### src/rtl/vc_router_pkg.sv
// Shared types and helpers for the response router.
// Default payload type and counter width helper.
package vc_router_pkg;

  localparam int PLD_W = 8;

  typedef logic [PLD_W-1:0] pld_t;

  function automatic int cnt_w(input int depth);
    return $clog2(depth + 1);
  endfunction

endpackage

### src/rtl/router_dst_fifo.sv
// Per-destination FIFO: dual ordered write, single read.
// Count is registered; head is the oldest entry.
module router_dst_fifo
  import vc_router_pkg::*;
#(
  parameter int PLD_WIDTH = 8,
  parameter int DEPTH     = 2,
  localparam int CW       = cnt_w(DEPTH),
  localparam int PW       = (DEPTH > 1) ? $clog2(DEPTH) : 1
) (
  input  logic                 clk,
  input  logic                 rst_n,
  input  logic                 wr0_en,
  input  logic [PLD_WIDTH-1:0] wr0_pld,
  input  logic                 wr1_en,
  input  logic [PLD_WIDTH-1:0] wr1_pld,
  input  logic                 rd_rdy,
  output logic [CW-1:0]        cnt,
  output logic [PLD_WIDTH-1:0] head
);

  logic [PLD_WIDTH-1:0] mem [DEPTH];
  logic [PW-1:0]        wptr;
  logic [PW-1:0]        rptr;
  logic [PW-1:0]        wptr1;
  logic [PW-1:0]        wptr2;
  logic                 pop;

  function automatic logic [PW-1:0] inc(input logic [PW-1:0] p);
    return (p == PW'(DEPTH - 1)) ? '0 : p + 1'b1;
  endfunction

  assign wptr1 = inc(wptr);
  assign wptr2 = inc(wptr1);
  assign pop   = rd_rdy & (cnt != '0);
  assign head  = mem[rptr];

  // storage, pointers and occupancy
  always_ff @(posedge clk or negedge rst_n) begin
    if (!rst_n) begin
      for (int i = 0; i < DEPTH; i++) mem[i] <= '0;
      wptr <= '0;
      rptr <= '0;
      cnt  <= '0;
    end else begin
      if (wr0_en) mem[wptr] <= wr0_pld;
      if (wr1_en) mem[wr0_en ? wptr1 : wptr] <= wr1_pld;
      if (wr0_en & wr1_en)      wptr <= wptr2;
      else if (wr0_en | wr1_en) wptr <= wptr1;
      if (pop) rptr <= inc(rptr);
      cnt <= cnt + CW'(wr0_en) + CW'(wr1_en) - CW'(pop);
    end
  end

endmodule

### src/rtl/two_to_n_resp_router.sv
// Two-lane to N-destination response router with per-destination FIFOs.
// Option: TWO_TO_N_ROUTER_DST_CHK_EN drops out-of-range lanes and flags err_vld.
module two_to_n_resp_router
  import vc_router_pkg::*;
#(
  parameter int N          = 10,
  parameter int PLD_WIDTH  = 8,
  parameter int DEPTH      = 2,
  localparam int IDX_W     = $clog2(N)
) (
  input  logic                           clk,
  input  logic                           rst_n,
  input  logic [1:0]                     in_vld,
  output logic [1:0]                     in_rdy,
  input  logic [1:0][IDX_W-1:0]          in_dst,
  input  logic [1:0][PLD_WIDTH-1:0]      in_pld,
  output logic [N-1:0]                   out_vld,
  input  logic [N-1:0]                   out_rdy,
  output logic [N-1:0][PLD_WIDTH-1:0]    out_pld,
  output logic                           err_vld
);

  localparam int NP = 1 << IDX_W;
  localparam int CW = cnt_w(DEPTH);

  logic [CW-1:0] cnt [N];
  logic [NP-1:0] sp1;
  logic [NP-1:0] sp2;
  logic [1:0]    bad;
  logic [1:0]    act;
  logic [1:0]    push;
  logic [1:0]    rdy;
  logic          same;
  logic          conflict;
  logic          prio;

  for (genvar d = 0; d < N; d++) begin : g_dst
    router_dst_fifo #(
      .PLD_WIDTH (PLD_WIDTH),
      .DEPTH     (DEPTH)
    ) u_fifo (
      .clk     (clk),
      .rst_n   (rst_n),
      .wr0_en  (push[0] & (in_dst[0] == IDX_W'(d))),
      .wr0_pld (in_pld[0]),
      .wr1_en  (push[1] & (in_dst[1] == IDX_W'(d))),
      .wr1_pld (in_pld[1]),
      .rd_rdy  (out_rdy[d]),
      .cnt     (cnt[d]),
      .head    (out_pld[d])
    );
    assign sp1[d]     = cnt[d] < CW'(DEPTH);
    assign sp2[d]     = cnt[d] <= CW'(DEPTH - 2);
    assign out_vld[d] = cnt[d] != '0;
  end

  for (genvar d = N; d < NP; d++) begin : g_pad
    assign sp1[d] = 1'b0;
    assign sp2[d] = 1'b0;
  end

`ifdef TWO_TO_N_ROUTER_DST_CHK_EN
  for (genvar i = 0; i < 2; i++) begin : g_chk
    assign bad[i] = in_vld[i] &
                    ({1'b0, in_dst[i]} >= (IDX_W + 1)'(N));
  end
`else
  assign bad = 2'b00;
`endif

  assign act  = in_vld & ~bad;
  assign same = act[0] & act[1] & (in_dst[0] == in_dst[1]);

  // lane readiness from registered occupancy and prio only
  always_comb begin
    rdy      = {sp1[in_dst[1]], sp1[in_dst[0]]};
    conflict = 1'b0;
    if (same) begin
      if (sp2[in_dst[0]]) begin
        rdy = 2'b11;
      end else if (sp1[in_dst[0]]) begin
        rdy      = prio ? 2'b10 : 2'b01;
        conflict = 1'b1;
      end else begin
        rdy = 2'b00;
      end
    end
  end

  assign in_rdy = rdy | bad;
  assign push   = act & rdy;

  // winner of a one-slot conflict always transfers, so flip on it
  always_ff @(posedge clk or negedge rst_n) begin
    if (!rst_n) prio <= 1'b0;
    else if (conflict) prio <= ~prio;
  end

`ifdef TWO_TO_N_ROUTER_DST_CHK_EN
  logic err_q;

  // sticky out-of-range flag
  always_ff @(posedge clk or negedge rst_n) begin
    if (!rst_n) err_q <= 1'b0;
    else if (|bad) err_q <= 1'b1;
  end

  assign err_vld = err_q;
`else
  assign err_vld = 1'b0;
`endif

endmodule
### config.mk
export PLATFORM = asap7
export DESIGN_NAME = two_to_n_resp_router
export DESIGN_NICKNAME = d
export VERILOG_FILES = /design/src/rtl/vc_router_pkg.sv /design/src/rtl/router_dst_fifo.sv /design/src/rtl/two_to_n_resp_router.sv
export SDC_FILE = /design/constraint.sdc
export NUM_CORES = 1
export LEC_CHECK = 0
export ABC_AREA = 1
export BUFFER_PORTS_ARGS = -buffer_cell BUFx2_ASAP7_75t_R
export CAP_MARGIN = 20
export CORE_MARGIN = 1.5
export CORE_UTILIZATION = 55
export CORNER = BC
export DETAILED_ROUTE_END_ITERATION = 8
export GPL_ROUTABILITY_DRIVEN = 0
export PLACE_DENSITY = 0.79
export SYNTH_ARGS = -nofsm -noshare
export SYNTH_HDL_FRONTEND = slang
export SYNTH_HIERARCHICAL = 1
export SYNTH_MINIMUM_KEEP_SIZE = 0
export SYNTH_SLANG_ARGS = --single-unit
### constraint.sdc
# times in ps, capacitances in fF
create_clock -name clk -period 350 [get_ports clk]
set_input_delay 35 -clock clk [delete_from_list [all_inputs] [get_ports clk]]
set_output_delay 35 -clock clk [all_outputs]
set_load 2 [all_outputs]
==> reports/metrics.cfg, run 1 <==
[outcome]
outcome = finished, final reports clean

[yosys]
syn_avg_cell_area_um2 = 0.129
synth-compound-area-share_pct = 14.8
yosysSeqAreaShare_pct = 36.9
ys_types = 36
synth-simple-area-share_pct = 31.4
syn_area_um2 = 207
syn_inst = 1605
ys_warn_count = 42
synth_comb_area_leader = simple AND/OR/NAND/NOR gates
synth_area_leader_cell = DFFASRHQNx1
synth-seq-cells = 201
synthTopCellsByArea = DFFASRHQNx1 (37%), NAND2x1 (15%), AOI21x1 (10%)
synth_most_common_cell = NAND2x1
synth_xor_xnor_area_share_pct = 5.13
ys.flop_type = DFFASRHQNx1
synth_commonest_cells = NAND2x1 (359), INVx1 (209), DFFASRHQNx1 (201)
yosysTopAreaCellShare_pct = 36.9
synthArstFlopShare_pct = 100
yosys.area_share.adder_pct = 2.27

[sta]
finClkSkew_ps = 4.94
fin_ws_ps = 22.8
tns_ps = 0
hold_viol_final = 0
worst_pin_slew_ps = 134
max_freq_mhz = 3060
setup_viol = 0
slew_headroom_pct = 58.1
fin_crit_sh_pct = 93.5
rsz0062_at_grt = no
period_needed_ps = 327
slew_violations = 0

[run]
maxCapViolCount = 0

[power_and_ir_drop]
powerDensity_nw_per_um2 = 20100
combPwrFrac_pct = 46.6
ir_drop_mv = 5.34
seqPwrFrac_pct = 38.2
p_int_mw = 2.74
switching_share_pct = 40.7
p_switching_mw = 1.87
clockPowerShare_pct = 15.3
p_leak_nw = 131

[drt]
wl_per_cell_um = 2.22
drt_iter0_drc = 334
wl_um = 4610
ant_nets = 0
viasPerCell = 7.05
num_vias = 14600
drc_errors = 0
drt_pre_antenna_iters = 4

[worst_setup_path]
required_ps = 406
crit_fanout = 10
endpoint_kind = register
cp-startpoint = g_dst[9].u_fifo/cnt[1]$_DFF_PN0_
worstSetupPathType = register to register
arrival_ps = 383
start_kind = register
rr_startpoint = g_dst[9].u_fifo/cnt[1]$_DFF_PN0_

[die]
die_w_um = 22.4
coreArea_um2 = 371
ioPinCount = 131
std_cell_rows = 71
die_h_um = 22.4
die_area_um2 = 501
initial_core_util_pct = 55.7

[cts]
clock_sinks = 201
numCtsBuffers = 25
root_buffer = BUFx4
path_clk_slew_ps = 12
ctsResizeCount = 0
htree_num_levels = 1
clock_latency_ps = 72
clockBufferDepth = 3
cts_tree = done

[placement]
port_buffers = 129
hpwl_um = 3130
pre_cts_slack_ps = -14.3

[finish]
drive_above_1_share_pct = 19.3
nNetsFinal = 1971
antenna_cells_inserted = 0
syn2layout_area_growth_pct = 11.0

[global_routing]
grt_pass1_vias = 13200
overflow = 0
grt_pass1_wl_um = 7110
grt_use_total_pct = 10.8
grt_max_degree = 43

[worst_hold_path]
holdCritPathClass = input pin to register
hold_path_startpoint = out_rdy[5]

==> worst max-delay path, cell delays in order (launching register included) <==
cell,delay [ps]
DFFASRHQNx1,50
INVx1,21
NOR2x1,17
AOI22x1,14
OAI21x1,11
NAND3x1,18
NOR2x2,15
OAI21x1,42
NOR2x1,33
FAx1,29
XOR2x2,31
XOR2x2,24
==> registers in the layout, indices dropped and copies added (netlist names) <==
signal / count
g_dst.u_fifo/wptr: 10
g_dst.u_fifo/mem: 160
g_dst.u_fifo/cnt: 20
g_dst.u_fifo/rptr: 10
prio: 1
==> per-stage QoR <==
stage / std cells / total power, mW / area, µm² / hold WS [ps] / utilization (%)
final: 2077 / 4.61 / 229 / 5.49 / 61.9
after global routing: 2077 / 4.77 / 229 / 2.43 / 61.9
after CTS: 2075 / 4.61 / 229 / 3.55 / 61.8
after detailed placement: 2022 / 3.91 / 222 / 49.3 / 60.0
after global placement: 2022 / 3.88 / 222 / 49.3 / 60.0
after floorplan: 1795 / 3.51 / 215 / 18.1 / -
==> cells in the final DEF, fill, tap and decap left out, drive strengths merged <==
master	instances
NOR3	2
FA	10
DFFASRHQN	201
NAND2	376
AND2	17
AOI21	177
OR2	10
MAJ	20
BUF	198
AND3	171
XOR2	51
TIEHI	201
NAND3	2
XNOR2	15
OAI21	19
INV	242
NOR2	129
OAI22	2
TIELO	1
AO21	82
AOI22	1
OR4	8
==> power groups by stage <==
| stage | sequential (mW) | combinational [mW] | clock (mW) |
|---|---|---|---|
| final | 1.76 | 2.15 | 0.705 |
| after global routing | 1.78 | 2.25 | 0.738 |
| after CTS | 1.75 | 2.15 | 0.707 |
| after detailed placement | 1.77 | 2.14 | 0 |
| after global placement | 1.76 | 2.12 | 0 |
| after floorplan | 1.53 | 1.98 | 0 |
==> per-layer routing <==
layer / wire length, µm / part of all wire, % / up-vias / global-route usage, %
M7: 0 / 0 / - / 0
M6: 0 / 0 / 0 / 0
M5: 184 / 4.0 / 0 / 2.74
M4: 621 / 13 / 156 / 2.63
M3: 2230 / 48 / 1125 / 21.5
M2: 1580 / 34 / 7943 / 26.2
M1: - / - / 5421 / -
==> layout make-up <==
cell class	count	area (µm²)
flip-flops and latches	201	76.2
clock buffers	39	5.60
multi-input cells	1092	111
tie cells	202	8.84
fillers	2007	141
well taps	142	4.14
repair buffers	159	12.0
inverters	242	11.9
==> cells by family after synthesis <==
logic type / count (synthesis)
and+or+nand+nor: 715
buffers and inverters: 300
AOI/OAI and AO/OA: 281
DFF: 201
xor gates and xnor gates: 66
other: 12
adders and majority gates: 30
==> worst paths after layout <==
| kind | to | slack (ps) | cells past startpoint |
|---|---|---|---|
| min | g_dst[5].u_fifo/cnt[1]$_DFF_PN0_ | 5 | 4 |
| max | g_dst[1].u_fifo/cnt[1]$_DFF_PN0_ | 23 | 11 |
| min reg2reg | g_dst[5].u_fifo/mem[12]$_DFF_PN0_ | 50 | 3 |
| max reg2reg | g_dst[1].u_fifo/cnt[1]$_DFF_PN0_ | 23 | 11 |
| max in group asynchronous | g_dst[2].u_fifo/cnt[1]$_DFF_PN0_ | 250 | 5 |
| min in group asynchronous | g_dst[9].u_fifo/mem[10]$_DFF_PN0_ | 9 | 4 |
==> repair_timing <==
item                                    in CTS  in global routing
endpoints found under the setup margin       0                129
setup buffers                                0                  2
hold buffers                                14                  0
endpoints found under the hold margin       76                  0
No activity file was read; power rests on OpenSTA's default activity.
==> inputs of run 2 (changes only) <==
--- a/config.mk
+++ b/config.mk
@@ -9,11 +9,11 @@
 export BUFFER_PORTS_ARGS = -buffer_cell BUFx2_ASAP7_75t_R
 export CAP_MARGIN = 20
 export CORE_MARGIN = 1.5
-export CORE_UTILIZATION = 55
+export CORE_UTILIZATION = 66
 export CORNER = BC
 export DETAILED_ROUTE_END_ITERATION = 8
 export GPL_ROUTABILITY_DRIVEN = 0
-export PLACE_DENSITY = 0.79
+export PLACE_DENSITY = 0.88
 export SYNTH_ARGS = -nofsm -noshare
 export SYNTH_HDL_FRONTEND = slang
 export SYNTH_HIERARCHICAL = 1
==> constraint.sdc (replaced) <==
# times in ps, capacitances in fF
create_clock -name clk -period 385 [get_ports clk]
set_input_delay 38.5 -clock clk [delete_from_list [all_inputs] [get_ports clk]]
set_output_delay 38.5 -clock clk [all_outputs]
set_load 2 [all_outputs]
==> run 2 against run 1 <==
Against the previous run:
- combinational power shrank 9.8%
- non-clock buffer count shrank 6
- total power shrank 7.5%
- cell count shrank 0.77%
- register-to-register slack gained 15 ps
- clock skew grew 0.11 ps
- critical path depth grew 3
- setup slack gained 15 ps
- utilization grew 12 points
- sequential power shrank 9.7%
- global-route usage grew 1.4 points
- critical path type unchanged
==> reports/metrics.cfg, run 2 (synthesis results as in run 1) <==
[die]
die_w_um = 20.7
die_area_um2 = 428
ioPinCount = 131
coreArea_um2 = 310
initial_core_util_pct = 66.6
die_h_um = 20.7
std_cell_rows = 65

[global_routing]
grt_pass1_vias = 13300
grt_max_degree = 85
grt_pass1_wl_um = 6940
overflow = 0
grt_use_total_pct = 12.2

[worst_setup_path]
start_kind = register
cpMaxStageDelayCell = DFFASRHQNx1
required_ps = 440
crit_chain = INVx1 > NOR2x1 > AOI22x1 > OAI21x1 > NAND3x1 > NOR2x2 > OAI21x1 > NOR2x1 > BUFx3 > INVx6 > NAND2x2 > AOI21x1 > AOI21x1 > NAND2x1
worstSetupPathType = register to register
endpoint_kind = register
arrival_ps = 403
crit_fanout = 19
critPathMaxStageDelay_ps = 50

[cts]
path_clk_slew_ps = 12
htree_num_levels = 1
root_buffer = BUFx4
clockBufferDepth = 3
numCtsBuffers = 24
cts_tree = done
clock_sinks = 201
clock_latency_ps = 72

[power_and_ir_drop]
ir_drop_mv = 4.59
total_power_mw = 4.26
powerDensity_nw_per_um2 = 18600
p_leak_nw = 132

[sta]
rsz0062_at_grt = no
worst_pin_slew_ps = 196
max_freq_mhz = 2880
period_needed_ps = 348
slew_headroom_pct = 38.7
hold_ws_ps = 1.48
finClkSkew_ps = 5.05
hold_viol_final = 0
tns_ps = 0
slew_violations = 0
fin_crit_sh_pct = 90.3
setup_viol = 0
fin_ws_ps = 37.3

[finish]
largest_register_ffs = 160
fill_cells = 1622
drive_above_1_share_pct = 19.2
largestRegisters = g_dst.u_fifo/mem (160), g_dst.u_fifo/cnt (20)
layout_common_cells = NAND2x1 (359), INVx1 (209), DFFASRHQNx1 (201), TIEHIx1 (201), AOI21x1 (177)
final_core_util_pct = 74.0
syn2layout_area_growth_pct = 11.1
fin_cells = 2061
antenna_cells_inserted = 0
nNetsFinal = 1964
final_common_cell = NAND2x1
largest_register = g_dst.u_fifo/mem
finalInstanceArea_um2 = 229

[worst_hold_path]
holdCritPathClass = input pin to async pin

[placement]
place_area_um2 = 222
dpl.cell_count = 2009
port_buffers = 129
pre_cts_slack_ps = 16.8
hpwl_um = 2990

[drt]
wl_m4_um = 621
drt_pre_antenna_iters = 4
wl_um = 4360
wl_m3_um = 2200
viasPerCell = 7.08
drt_iter0_drc = 321
num_vias = 14600
ant_nets = 0
wl_m2_um = 1390
drc_errors = 0
wl_per_cell_um = 2.11

[run]
maxCapViolCount = 0

[outcome]
outcome = finished, final reports clean

-- run 2: path summary, 6_finish.rpt --
check | start | slack (ps) | to | depth (start not counted)
worst max-delay path | g_dst[9].u_fifo/cnt[1]$_DFF_PN0_ | 37 | g_dst[7].u_fifo/mem[12]$_DFF_PN0_ | 14
worst min-delay path | rst_n | 1 | g_dst[5].u_fifo/mem[10]$_DFF_PN0_ | 2
worst max register to register | g_dst[9].u_fifo/cnt[1]$_DFF_PN0_ | 37 | g_dst[7].u_fifo/mem[12]$_DFF_PN0_ | 14
worst min register to register | g_dst[1].u_fifo/mem[14]$_DFF_PN0_ | 50 | g_dst[1].u_fifo/mem[14]$_DFF_PN0_ | 3
max in group asynchronous | rst_n | 268 | g_dst[7].u_fifo/mem[3]$_DFF_PN0_ | 3
min in group clk | out_rdy[6] | 10 | g_dst[6].u_fifo/cnt[1]$_DFF_PN0_ | 4
-- run 2: layout make-up --
| class | count | area [µm²] | share of cell area (%) |
|---|---|---|---|
| Multi-Input combinational cell | 1092 | 111 | 48.2 |
| Sequential cell | 201 | 76.2 | 33.2 |
| Inverter | 242 | 11.9 | 5.21 |
| Timing Repair Buffer | 153 | 11.5 | 5.01 |
| Tie cell | 202 | 8.84 | 3.85 |
| Clock buffer | 41 | 6.62 | 2.89 |
| Tap cell | 130 | 3.79 | 1.65 |
-- run 2: where the power goes --
part	internal (mW)	switching (mW)	leakage (nW)	total, mW
Sequential	1.19	0.402	22.2	1.59
Combinational	0.932	1.01	104	1.94
Clock	0.437	0.288	5.70	0.725
Total	2.56	1.70	132	4.26
-- run 2: routing by layer --
metal	vias up	share of wire [%]	global-route usage (%)
M5	2	3.5	2.72
M6	0	0	0
M1	5410	-	-
M4	143	14	2.47
M7	-	0	0
M2	7893	32	29.0
M3	1146	50	25.4
-- run 2: critical path, delay by kind of cell, from the launching register on --
family | cells | cell delay (ps)
AND/OR/NAND/NOR | 6 | 92
AO/OA/AOI/OAI | 5 | 118
flip-flops | 1 | 50
buffers and inverters | 3 | 65
-- run 2: timing repair --
item                      in CTS  in global routing
hold endpoints to repair      23                  0
hold buffers                  11                  0
setup buffers                  0                  0
gates resized for setup        0                  0
==> inputs of run 3 (changes only) <==
--- a/config.mk
+++ b/config.mk
@@ -9,11 +9,10 @@
 export BUFFER_PORTS_ARGS = -buffer_cell BUFx2_ASAP7_75t_R
 export CAP_MARGIN = 20
 export CORE_MARGIN = 1.5
-export CORE_UTILIZATION = 66
+export CORE_UTILIZATION = 45
 export CORNER = BC
 export DETAILED_ROUTE_END_ITERATION = 8
 export GPL_ROUTABILITY_DRIVEN = 0
-export PLACE_DENSITY = 0.88
 export SYNTH_ARGS = -nofsm -noshare
 export SYNTH_HDL_FRONTEND = slang
 export SYNTH_HIERARCHICAL = 1
==> run 3 against run 2 <==
Against the previous run:
- die area up 39%
- utilization down 23 points
- sequential power about the same
- total power down 0.79%
- cell count about the same
- first-iteration DRC count down 21%
- via count down 1.4%
- setup slack better by 6.0 ps
- non-clock buffer count down 6
- clock skew up 0.98 ps
- global-route usage down 2.7 points
- routed wire length up 10%
- critical path type unchanged
- largest cell class unchanged
==> reports/metrics.cfg, run 3 (synthesis results as in run 1) <==
[outcome]
outcome = finished, final reports clean

[worst_setup_path]
regToRegSetupSlack_ps = 43
required_ps = 433
worstSetupPathType = register to register
endpoint_kind = register
reg2reg_to = g_dst[5].u_fifo/mem[11]$_DFF_PN0_
reg2regPathDepth = 15
crit_chain = INVx1 > NOR2x1 > AOI22x1 > OAI21x1 > NAND3x1 > NOR2x2 > OAI21x1 > BUFx6f > NOR2x1 > BUFx3 > INVx6 > NAND2x2 > AOI21x1 > AOI21x1 > NAND2x1
cpMaxStageDelayCell = DFFASRHQNx1
crit_fanout = 19
start_kind = register
rr_startpoint = g_dst[9].u_fifo/cnt[1]$_DFF_PN0_
arrival_ps = 390
critPathMaxStageDelay_ps = 51

[global_routing]
grt_use_total_pct = 9.53
overflow = 0
grt_pass1_vias = 12900
grt_pass1_wl_um = 7250
grt_max_degree = 58

[sta]
worst_pin_slew_ps = 156
fin_crit_sh_pct = 88.7
slew_violations = 0
hold_viol_final = 0
max_freq_mhz = 2930
rsz0062_at_grt = no
tns_ps = 0
finClkSkew_ps = 6.03
fin_ws_ps = 43.3
slew_headroom_pct = 51.2
period_needed_ps = 342
setup_viol = 0

[finish]
drive_above_1_share_pct = 18.1
nNetsFinal = 1948
fin_cells = 2063
largest_register_ffs = 160
antenna_cells_inserted = 0
syn2layout_area_growth_pct = 10.8
final_common_cell = NAND2x1
largest_register = g_dst.u_fifo/mem
largestRegisters = g_dst.u_fifo/mem (160), g_dst.u_fifo/cnt (20)
layout_common_cells = NAND2x1 (359), INVx1 (209), DFFASRHQNx1 (201), TIEHIx1 (201), AOI21x1 (177)

[placement]
pre_cts_slack_ps = 22.4
dpl.cell_count = 2037
port_buffers = 129
hpwl_um = 3250

[die]
initial_core_util_pct = 45.9
die_area_um2 = 596
die_h_um = 24.4
coreArea_um2 = 450
die_w_um = 24.4
std_cell_rows = 78
ioPinCount = 131

[run]
maxCapViolCount = 0

[drt]
wl_um = 4810
drt_pre_antenna_iters = 4
drc_errors = 0
num_vias = 14400
viasPerCell = 6.98
drt_iter0_drc = 254
wl_per_cell_um = 2.33
ant_nets = 0

[power_and_ir_drop]
p_leak_nw = 132
powerDensity_nw_per_um2 = 18500
total_power_mw = 4.23
ir_drop_mv = 5.60

[cts]
numCtsBuffers = 14
clockBufferDepth = 3
cts_tree = done
path_clk_slew_ps = 14
htree_num_levels = 1
ctsResizeCount = 0
clock_latency_ps = 65
cts_setup_buffers = 0
root_buffer = BUFx8
clock_sinks = 201

[worst_hold_path]
holdCritPathClass = input pin to async pin

==> run 3: through the flow <==
stage	util [%]	hold WS [ps]	cell area [µm²]
after floorplan	-	21.6	215
after global placement	49.5	49.3	223
after global routing	50.8	0.939	229
after detailed placement	49.5	49.2	223
final	50.8	4.06	229
after CTS	50.8	2.01	229
==> run 3: layout make-up <==
class	instances	area (µm²)
timing repair buffer	147	11.1
multi-input combinational	1092	111
inverter	242	11.9
sequential	201	76.2
tap	156	4.55
tie	202	8.84
clock buffer	22	5.31
fill	2529	222
clock inverter	1	0.408
==> run 3: power breakdown <==
group          internal, mW  leakage [nW]  total, mW  switching [mW]
sequential             1.19          22.2       1.60           0.404
clock                 0.384          5.39      0.691           0.307
combinational         0.932           104       1.94            1.01
==> run 3: what timing repair did <==
item / 4_1_cts / 5_1_grt
setup endpoints to repair: 0 / 0
hold endpoints to repair: 29 / 0
hold buffers: 3 / 0
==> run 3: metal layers <==
metal  GRT usage, %  vias up  wire length [µm]
M6                0        0                 0
M2             24.0     8183              1960
M1                -     5370                 -
M5             2.05        0               153
M4             1.94      119               433
M7                0        -                 0
M3             18.7      724              2260
==> run 3: worst max path at each step <==
stage / startpoint / endpoint / slack [ps] / depth (start not counted)
floorplan: in_dst[7] / g_dst[0].u_fifo/cnt[1]$_DFF_PN0_ / 34 / 14
global placement: in_dst[0] / g_dst[5].u_fifo/mem[13]$_DFF_PN0_ / 26 / 16
detailed placement: in_dst[0] / g_dst[5].u_fifo/mem[11]$_DFF_PN0_ / 22 / 16
CTS: g_dst[9].u_fifo/cnt[1]$_DFF_PN0_ / g_dst[5].u_fifo/mem[10]$_DFF_PN0_ / 48 / 15
global route: g_dst[9].u_fifo/cnt[1]$_DFF_PN0_ / g_dst[5].u_fifo/mem[9]$_DFF_PN0_ / 34 / 15
finish: g_dst[9].u_fifo/cnt[1]$_DFF_PN0_ / g_dst[5].u_fifo/mem[11]$_DFF_PN0_ / 43 / 15
==> run 3: critical path: cells and delay by family (launching register included) <==
| family | cells | cell delay (ps) |
|---|---|---|
| AOI/OAI and AO/OA | 5 | 100 |
| buffers and inverters | 4 | 85 |
| and+or+nand+nor | 6 | 82 |
| DFF | 1 | 51 |
